$ cat config.mk
export PLATFORM = ihp-sg13g2
export DESIGN_NAME = cpu_run_controller_flat
export DESIGN_NICKNAME = d
export VERILOG_FILES = /design/src/rtl/cpu_ctrl_pkg.sv /design/src/rtl/cpu_run_controller_if.sv /design/src/rtl/cpu_retire_counter.sv /design/src/rtl/cpu_run_controller.sv /design/src/flat_wrapper.sv
export SDC_FILE = /design/constraint.sdc
export NUM_CORES = 1
export LEC_CHECK = 0
export ABC_AREA = 1
export BUFFER_PORTS_ARGS = -buffer_cell sg13g2_buf_2
export CORE_MARGIN = 20
export CORE_UTILIZATION = 40
export DETAILED_ROUTE_END_ITERATION = 6
export HOLD_SLACK_MARGIN = 0.1
export PLACE_DENSITY_LB_ADDON = 0.08
export SYNTH_ARGS = -nofsm -noshare
export SYNTH_HDL_FRONTEND = slang
export SYNTH_SLANG_ARGS = --single-unit
$ cat constraint.sdc
create_clock -name Clock -period 2.3 [get_ports Clock]
set_input_delay 0.23 -clock Clock [delete_from_list [all_inputs] [get_ports Clock]]
set_output_delay 0.23 -clock Clock [all_outputs]
set_load 0.02 [all_outputs]
$ cat src/rtl/cpu_ctrl_pkg.sv
// Shared encodings for the CPU run controller: host command opcodes, run-state
// values and default parameter values.
package cpu_ctrl_pkg;

  localparam logic [15:0] PcResetDefault    = 16'd10;
  localparam logic [3:0]  HaltOpcodeDefault = 4'hF;
  localparam int unsigned CntWDefault       = 32;

  typedef enum logic [2:0] {
    CmdNop      = 3'd0,
    CmdLoadAddr = 3'd1,
    CmdLoadWord = 3'd2,
    CmdRun      = 3'd3,
    CmdStep     = 3'd4,
    CmdHalt     = 3'd5,
    CmdSetBp    = 3'd6,
    CmdSetPc    = 3'd7
  } cmd_op_e;

  typedef enum logic [2:0] {
    StIdle   = 3'd0,
    StRun    = 3'd1,
    StStep   = 3'd2,
    StHalted = 3'd3
  } run_state_e;

endpackage

$ cat src/rtl/cpu_run_controller_if.sv
// Bundle of host-command, datapath and instruction-memory signals around the
// run controller. The controller uses the slave view; the host/datapath side
// uses the master view.
interface cpu_run_controller_if #(
  parameter int unsigned CNT_W = 32
) ();

  logic             cmd_valid;
  logic             cmd_ready;
  logic [2:0]       cmd_op;
  logic [15:0]      cmd_data;
  logic [15:0]      pc_current;
  logic [3:0]       opcode;
  logic             pc_en;
  logic             pc_load;
  logic [15:0]      pc_load_val;
  logic             imem_we;
  logic [15:0]      imem_addr;
  logic [15:0]      imem_wdata;
  logic [2:0]       run_state;
  logic             bp_hit;
  logic [CNT_W-1:0] retired;

  modport master (
    output cmd_valid, cmd_op, cmd_data, pc_current, opcode,
    input  cmd_ready, pc_en, pc_load, pc_load_val, imem_we, imem_addr, imem_wdata,
    input  run_state, bp_hit, retired
  );

  modport slave (
    input  cmd_valid, cmd_op, cmd_data, pc_current, opcode,
    output cmd_ready, pc_en, pc_load, pc_load_val, imem_we, imem_addr, imem_wdata,
    output run_state, bp_hit, retired
  );

endinterface

$ cat src/rtl/cpu_retire_counter.sv
// Saturating retired-instruction counter: counts one per asserted increment,
// sticks at all-ones, synchronous clear.
module cpu_retire_counter #(
  parameter int unsigned CNT_W = 32
) (
  input  logic             i_clk,
  input  logic             i_clr,
  input  logic             i_inc,
  output logic [CNT_W-1:0] o_count
);

  logic [CNT_W-1:0] r_count;

  // Count increments, holding at the maximum value instead of wrapping
  always_ff @(posedge i_clk) begin
    if (i_clr) begin
      r_count <= '0;
    end else if (i_inc && (r_count != '1)) begin
      r_count <= r_count + 1'b1;
    end
  end

  assign o_count = r_count;

endmodule

$ cat src/rtl/cpu_run_controller.sv
// Run controller for the 16-bit single-cycle datapath: loads instruction
// memory, sets the PC, runs, single-steps and halts the core.
// Optional feature: define CPU_BREAKPOINT_EN to enable the breakpoint register,
// breakpoint stop and the sticky bp_hit flag; otherwise SET_BP is a no-op.
module cpu_run_controller
  import cpu_ctrl_pkg::*;
#(
  parameter logic [15:0] PC_RESET    = PcResetDefault,
  parameter logic [3:0]  HALT_OPCODE = HaltOpcodeDefault,
  parameter int unsigned CNT_W       = CntWDefault
) (
  input logic                 Clock,
  input logic                 Reset,
  cpu_run_controller_if.slave bus
);

  run_state_e       r_state;
  run_state_e       w_state_next;
  logic [15:0]      r_ptr;
  logic             r_pc_load;
  logic [15:0]      r_pc_load_val;
  logic             r_we;
  logic [15:0]      r_waddr;
  logic [15:0]      r_wdata;

  cmd_op_e          w_op;
  logic             w_cmd_ready;
  logic             w_accept;
  logic             w_ctl_acc;
  logic             w_halt_cmd;
  logic             w_halt_fetch;
  logic             w_bp_match;
  logic             w_pc_en;
  logic [CNT_W-1:0] w_retired;

  assign w_op         = cmd_op_e'(bus.cmd_op);
  assign w_cmd_ready  = (r_state != StStep);
  assign w_accept     = bus.cmd_valid & w_cmd_ready;
  // Commands that act on memory/PC/breakpoint are only honoured while stopped
  assign w_ctl_acc    = w_accept & ((r_state == StIdle) | (r_state == StHalted));
  assign w_halt_cmd   = w_accept & (r_state == StRun) & (w_op == CmdHalt);
  assign w_halt_fetch = (bus.opcode == HALT_OPCODE);

  // Next run state and PC-enable; stop checks look at the instruction being fetched now.
  // pc_load is only ever raised the cycle after a stopped-state command, so it never
  // overlaps a RUN/STEP cycle and pc_en needs no extra gating.
  always_comb begin
    w_state_next = r_state;
    w_pc_en      = 1'b0;
    unique case (r_state)
      StIdle, StHalted: begin
        if (w_ctl_acc && (w_op == CmdRun)) begin
          w_state_next = StRun;
        end else if (w_ctl_acc && (w_op == CmdStep)) begin
          w_state_next = StStep;
        end
      end
      StRun: begin
        if (w_halt_cmd || w_halt_fetch || w_bp_match) begin
          w_state_next = StHalted;
        end else begin
          w_pc_en = 1'b1;
        end
      end
      StStep: begin
        w_pc_en      = 1'b1;
        w_state_next = StHalted;
      end
      default: w_state_next = StIdle;
    endcase
  end

  // State, load pointer, PC-load request and registered imem write port
  always_ff @(posedge Clock) begin
    if (Reset) begin
      r_state       <= StIdle;
      r_ptr         <= 16'h0000;
      r_pc_load     <= 1'b1;
      r_pc_load_val <= PC_RESET;
      r_we          <= 1'b0;
      r_waddr       <= 16'h0000;
      r_wdata       <= 16'h0000;
    end else begin
      r_state   <= w_state_next;
      r_pc_load <= 1'b0;
      r_we      <= 1'b0;
      if (w_ctl_acc) begin
        unique case (w_op)
          CmdLoadAddr: r_ptr <= bus.cmd_data & 16'hFFFE;
          CmdLoadWord: begin
            r_we    <= 1'b1;
            r_waddr <= r_ptr;
            r_wdata <= bus.cmd_data;
            r_ptr   <= r_ptr + 16'd2;
          end
          CmdSetPc: begin
            r_pc_load     <= 1'b1;
            r_pc_load_val <= bus.cmd_data;
          end
          default: ;
        endcase
      end
    end
  end

`ifdef CPU_BREAKPOINT_EN
  logic [15:0] r_bp;
  logic        r_bp_valid;
  logic        r_skip_bp;
  logic        r_bp_hit;

  // The first RUN cycle after a halt ignores the breakpoint so a resume executes it
  assign w_bp_match = r_bp_valid & (bus.pc_current == r_bp) & ~r_skip_bp;

  // Breakpoint address, resume-skip flag and sticky hit flag
  always_ff @(posedge Clock) begin
    if (Reset) begin
      r_bp       <= 16'h0000;
      r_bp_valid <= 1'b0;
      r_skip_bp  <= 1'b0;
      r_bp_hit   <= 1'b0;
    end else begin
      if (w_ctl_acc && (w_op == CmdSetBp)) begin
        r_bp       <= bus.cmd_data;
        r_bp_valid <= 1'b1;
      end
      if (w_ctl_acc && (w_op == CmdRun)) begin
        r_skip_bp <= (r_state == StHalted);
      end else if (r_state == StRun) begin
        r_skip_bp <= 1'b0;
      end
      if (w_ctl_acc && ((w_op == CmdRun) || (w_op == CmdStep))) begin
        r_bp_hit <= 1'b0;
      end else if ((r_state == StRun) && !w_halt_cmd && w_bp_match) begin
        r_bp_hit <= 1'b1;
      end
    end
  end

  assign bus.bp_hit = r_bp_hit;
`else
  assign w_bp_match = 1'b0;
  assign bus.bp_hit = 1'b0;
`endif

  cpu_retire_counter #(
    .CNT_W (CNT_W)
  ) u_retire (
    .i_clk   (Clock),
    .i_clr   (Reset),
    .i_inc   (w_pc_en),
    .o_count (w_retired)
  );

  assign bus.cmd_ready   = w_cmd_ready;
  assign bus.pc_en       = w_pc_en;
  assign bus.pc_load     = r_pc_load;
  assign bus.pc_load_val = r_pc_load_val;
  assign bus.imem_we     = r_we;
  assign bus.imem_addr   = r_waddr;
  assign bus.imem_wdata  = r_wdata;
  assign bus.run_state   = r_state;
  assign bus.retired     = w_retired;

endmodule

$ cat src/flat_wrapper.sv
// flat-port wrapper written by rule: the top's interface ports become plain ports
module cpu_run_controller_flat import cpu_ctrl_pkg::*;
#(
  parameter logic [15:0] PC_RESET    = PcResetDefault,
  parameter logic [3:0]  HALT_OPCODE = HaltOpcodeDefault,
  parameter int unsigned CNT_W       = CntWDefault
)
  (Clock, Reset, bus_cmd_valid, bus_cmd_op, bus_cmd_data, bus_pc_current, bus_opcode, bus_cmd_ready, bus_pc_en, bus_pc_load, bus_pc_load_val, bus_imem_we, bus_imem_addr, bus_imem_wdata, bus_run_state, bus_bp_hit, bus_retired);
  cpu_run_controller_if #(.CNT_W(CNT_W)) bus_i ();
  input logic Clock;
  input logic Reset;
  input wire logic [$bits(bus_i.cmd_valid)-1:0] bus_cmd_valid;
  input wire logic [$bits(bus_i.cmd_op)-1:0] bus_cmd_op;
  input wire logic [$bits(bus_i.cmd_data)-1:0] bus_cmd_data;
  input wire logic [$bits(bus_i.pc_current)-1:0] bus_pc_current;
  input wire logic [$bits(bus_i.opcode)-1:0] bus_opcode;
  output wire logic [$bits(bus_i.cmd_ready)-1:0] bus_cmd_ready;
  output wire logic [$bits(bus_i.pc_en)-1:0] bus_pc_en;
  output wire logic [$bits(bus_i.pc_load)-1:0] bus_pc_load;
  output wire logic [$bits(bus_i.pc_load_val)-1:0] bus_pc_load_val;
  output wire logic [$bits(bus_i.imem_we)-1:0] bus_imem_we;
  output wire logic [$bits(bus_i.imem_addr)-1:0] bus_imem_addr;
  output wire logic [$bits(bus_i.imem_wdata)-1:0] bus_imem_wdata;
  output wire logic [$bits(bus_i.run_state)-1:0] bus_run_state;
  output wire logic [$bits(bus_i.bp_hit)-1:0] bus_bp_hit;
  output wire logic [$bits(bus_i.retired)-1:0] bus_retired;
  assign bus_i.cmd_valid = bus_cmd_valid;
  assign bus_i.cmd_op = bus_cmd_op;
  assign bus_i.cmd_data = bus_cmd_data;
  assign bus_i.pc_current = bus_pc_current;
  assign bus_i.opcode = bus_opcode;
  assign bus_cmd_ready = bus_i.cmd_ready;
  assign bus_pc_en = bus_i.pc_en;
  assign bus_pc_load = bus_i.pc_load;
  assign bus_pc_load_val = bus_i.pc_load_val;
  assign bus_imem_we = bus_i.imem_we;
  assign bus_imem_addr = bus_i.imem_addr;
  assign bus_imem_wdata = bus_i.imem_wdata;
  assign bus_run_state = bus_i.run_state;
  assign bus_bp_hit = bus_i.bp_hit;
  assign bus_retired = bus_i.retired;
  cpu_run_controller #(.PC_RESET(PC_RESET), .HALT_OPCODE(HALT_OPCODE), .CNT_W(CNT_W)) u_core (.Clock(Clock), .Reset(Reset), .bus(bus_i));
endmodule
==> results.sh <==
export IMPL_grt_pass1_vias=4816
export IMPL_drtIter0Drc=239
export IMPL_antenna_found_initial=0
export IMPL_hold_viol=0
export IMPL_hold_start="bus_cmd_data[11]"
export IMPL_routed_wire_length_per_instance_um=21.9
export IMPL_vias_per_cell=5.12
export IMPL_r2r_start="u_core.u_retire.o_count[1]$_SDFFE_PP0P_"
export IMPL_cpMostUsedCell="nor3_2"
export IMPL_worst_ir_drop_vdd_mv=21.4
export IMPL_syn_area_per_cell_sq_um=14.8
export IMPL_p_leak_nw=685
export IMPL_syn_instance_count=619
export IMPL_clock_latency_ns=0.30
export IMPL_violations="max-fanout violations"
export IMPL_finish_utilization_pct=54.2
export IMPL_die_width_um=192
export IMPL_cts_path_max_buffers=2
export IMPL_cts_buffers=17
export IMPL_grt_total_usage_pct=7.31
export IMPL_fin_ws_ns=0.0822
export IMPL_status="finished, violations left"
export IMPL_clkTransAtPathRegs_ns=0.03
export IMPL_period_needed_ns=2.22
export IMPL_start_kind="register"
export IMPL_grt_pass1_wl_um=30600
export IMPL_taps=0
export IMPL_fill_cells=1328
export IMPL_dp_slack_ns=0.0565
export IMPL_post_dp_hpwl_um=15700
export IMPL_fanout_violations=1
export IMPL_rows=39
export IMPL_crit_slowest_cell="dfrbpq_2"
export IMPL_die_h_um=192
export IMPL_nets=928
export IMPL_tightest_slew_ns=0.394
export IMPL_cp_end_kind="register"
export IMPL_port_buffers=110
export IMPL_fin_setup_tns_ns=0
export IMPL_pwr_density_cell_nw_per_um2=412
export IMPL_place_area_sq_um=11100
export IMPL_root_buffer="buf_8"
export IMPL_hp_class="input port to register"
export IMPL_crit_chain="buf_8, nand2_2, nor3_2, nand4_1, nor3_2, nand4_1, nor3_2, nand3_1, nor3_2, nand3_1, buf_4, nor3_2, nand3_1, nand2_1, nand2_1, nor2_1"
export IMPL_grt_max_degree=17
export IMPL_post_place_cells=853
export IMPL_cap_violations=0
export IMPL_drv_slew=0
export IMPL_drive_above_1_share_pct=16.7
export IMPL_wl_metal2_um=10100
export IMPL_ys_ff_latch=98
export IMPL_crit_required_ns=2.48
export IMPL_insertedDiodeCount=0
export IMPL_clock_skew_ns=0.00668
export IMPL_final_setup_viol_count=0
export IMPL_design_area_sq_um=12100
export IMPL_syn_to_final_growth_pct=31.6
export IMPL_final_cells=898
export IMPL_first_pass_iters=4
export IMPL_crit_type="register to register"
export IMPL_io_pins=130
export IMPL_antenna_left=0
export IMPL_h_tree_depth=4
export IMPL_top_layer_used="Metal4"
export IMPL_overflow=0
export IMPL_fmax_ghz=0.451
export IMPL_drc_errors=0
export IMPL_yosys_warnings=1
export IMPL_worstSetupStartpoint="u_core.u_retire.o_count[1]$_SDFFE_PP0P_"
export IMPL_rsz0062_at_grt="true"
export IMPL_cp_max_fo=4
export IMPL_dieArea_sq_um=36700
export IMPL_syn_area_sq_um=9180
export IMPL_vias=4596
export IMPL_wl_um=19600
export IMPL_slew_headroom_pct=84.3
export IMPL_wl_metal3_um=9430
export IMPL_routabilityCongestion=0.544
export IMPL_cts_sinks=98
export IMPL_cts_tree="done"
export IMPL_ys_seq_area_share_pct=52.3
export IMPL_core_sq_um=22300
export IMPL_dr_wl_metal4_um=117
export IMPL_initial_core_util_pct=41.2
export IMPL_ys_types=27
export IMPL_min_period_over_period_pct=96.4
export IMPL_critPathMaxStageDelay_ns=0.21
export IMPL_critical_path_arrival_ns=2.40
==> logic make-up (layout without fill, tap and decap cells) <==
kind of cell	after synthesis	count (layout)	synth area share, %
DFF	98	98	52.3
buffers and inverters	135	315	9.05
xor gates and xnor gates	25	25	3.95
AOI/OAI and AO/OA	165	165	16.8
and+or+nand+nor	194	194	17.8
other	2	101	0.158
==> sequential cells by signal (all words and copies together), names as in the netlist <==
signal                   cells
u_core.bus.run_state         2
u_core.bus.pc_load           1
u_core.r_ptr                15
u_core.u_retire.o_count     32
u_core.bus.imem_addr        15
u_core.bus.pc_load_val      16
u_core.bus.imem_we           1
u_core.bus.imem_wdata       16
==> power by group <==
part	internal (W)	switching (W)
logic	0.000297	0.000502
registers	0.00251	0.0000803
clock network	0.00106	0.000530
total	0.00386	0.00111
==> critical path: cells and delay by family (launching register included) <==
kind          cells  cell delay, ns
simple gates     14            1.69
flops             1            0.21
buf+inv           2            0.19
==> routing by layer <==
layer / vias up / track usage, %
Metal3: 33 / 12.3
Metal5: - / 0
Metal2: 2019 / 17.5
Metal1: 2544 / -
Metal4: 0 / 0
==> final timing paths <==
check | slack [ns] | endpoint | cells past startpoint
setup reg to reg | 0.08 | u_core.u_retire.o_count[30]$_SDFFE_PP0P_ | 16
setup / recovery | 0.08 | u_core.u_retire.o_count[30]$_SDFFE_PP0P_ | 16
hold / removal | 0.13 | u_core.bus.pc_load_val[11]$_SDFFE_PP0P_ | 3
hold reg to reg | 0.29 | u_core.bus.imem_wdata[5]$_SDFFE_PP0P_ | 2
==> cells in the mapped netlist, drive strengths merged <==
master | count | area (sq um)
nand3 | 37 | 336
a21o | 1 | 12.7
nor2b | 15 | 136
inv | 98 | 535
o21ai | 64 | 581
buf | 37 | 296
tielo | 1 | 7.26
tiehi | 1 | 7.26
nand4 | 11 | 120
a21oi | 92 | 835
xor2 | 3 | 43.5
nand2b | 4 | 36.3
and3 | 1 | 12.7
and2 | 1 | 9.07
xnor2 | 22 | 319
nor3 | 21 | 227
a221oi | 7 | 102
nor2 | 28 | 203
dfrbpq | 98 | 4800
nand2 | 76 | 555
a22oi | 1 | 10.8
==> per-stage QoR <==
stage	hold WS [ns]	total power [W]
after floorplan	0.288	0.00310
after global placement	0.275	0.00338
after detailed placement	0.281	0.00339
after CTS	0.108	0.00501
after global routing	0.129	0.00518
final	0.130	0.00498
==> cell type report <==
type                            instances  area [sq um]  share of cell area (%)
Sequential cell                        98          4800                    39.7
Multi-Input combinational cell        384          3560                    29.5
Timing Repair Buffer                  186          1620                    13.4
Clock buffer                           17           749                    6.20
Tie cell                              101           733                    6.07
Inverter                               98           535                    4.43
Clock inverter                         14          76.2                   0.631
==> timing repair <==
| action | CTS | global route |
|---|---|---|
| setup buffers | 0 | 12 |
| endpoints found under the hold margin | 2 | 0 |
| resized for setup | 0 | 12 |
| setup endpoints to repair | 0 | 32 |
| hold buffers | 2 | 0 |
==> layout by cell type, fill, tap and decap left out, drive strengths merged <==
cell type | Yosys | layout
dfrbpq | 98 | 98
nand3 | 37 | 37
and2 | 1 | 1
a221oi | 7 | 7
nor2 | 28 | 28
nand4 | 11 | 11
a21oi | 92 | 92
nand2b | 4 | 4
buf | 37 | 201
tiehi | 1 | 98
nand2 | 76 | 76
o21ai | 64 | 64
a22oi | 1 | 1
a21o | 1 | 1
nor2b | 15 | 15
xor2 | 3 | 3
and3 | 1 | 1
xnor2 | 22 | 22
nor3 | 21 | 21
inv | 98 | 112
dlygate4sd3 | 0 | 2
tielo | 1 | 3
Power figures use the tool's default switching activity.
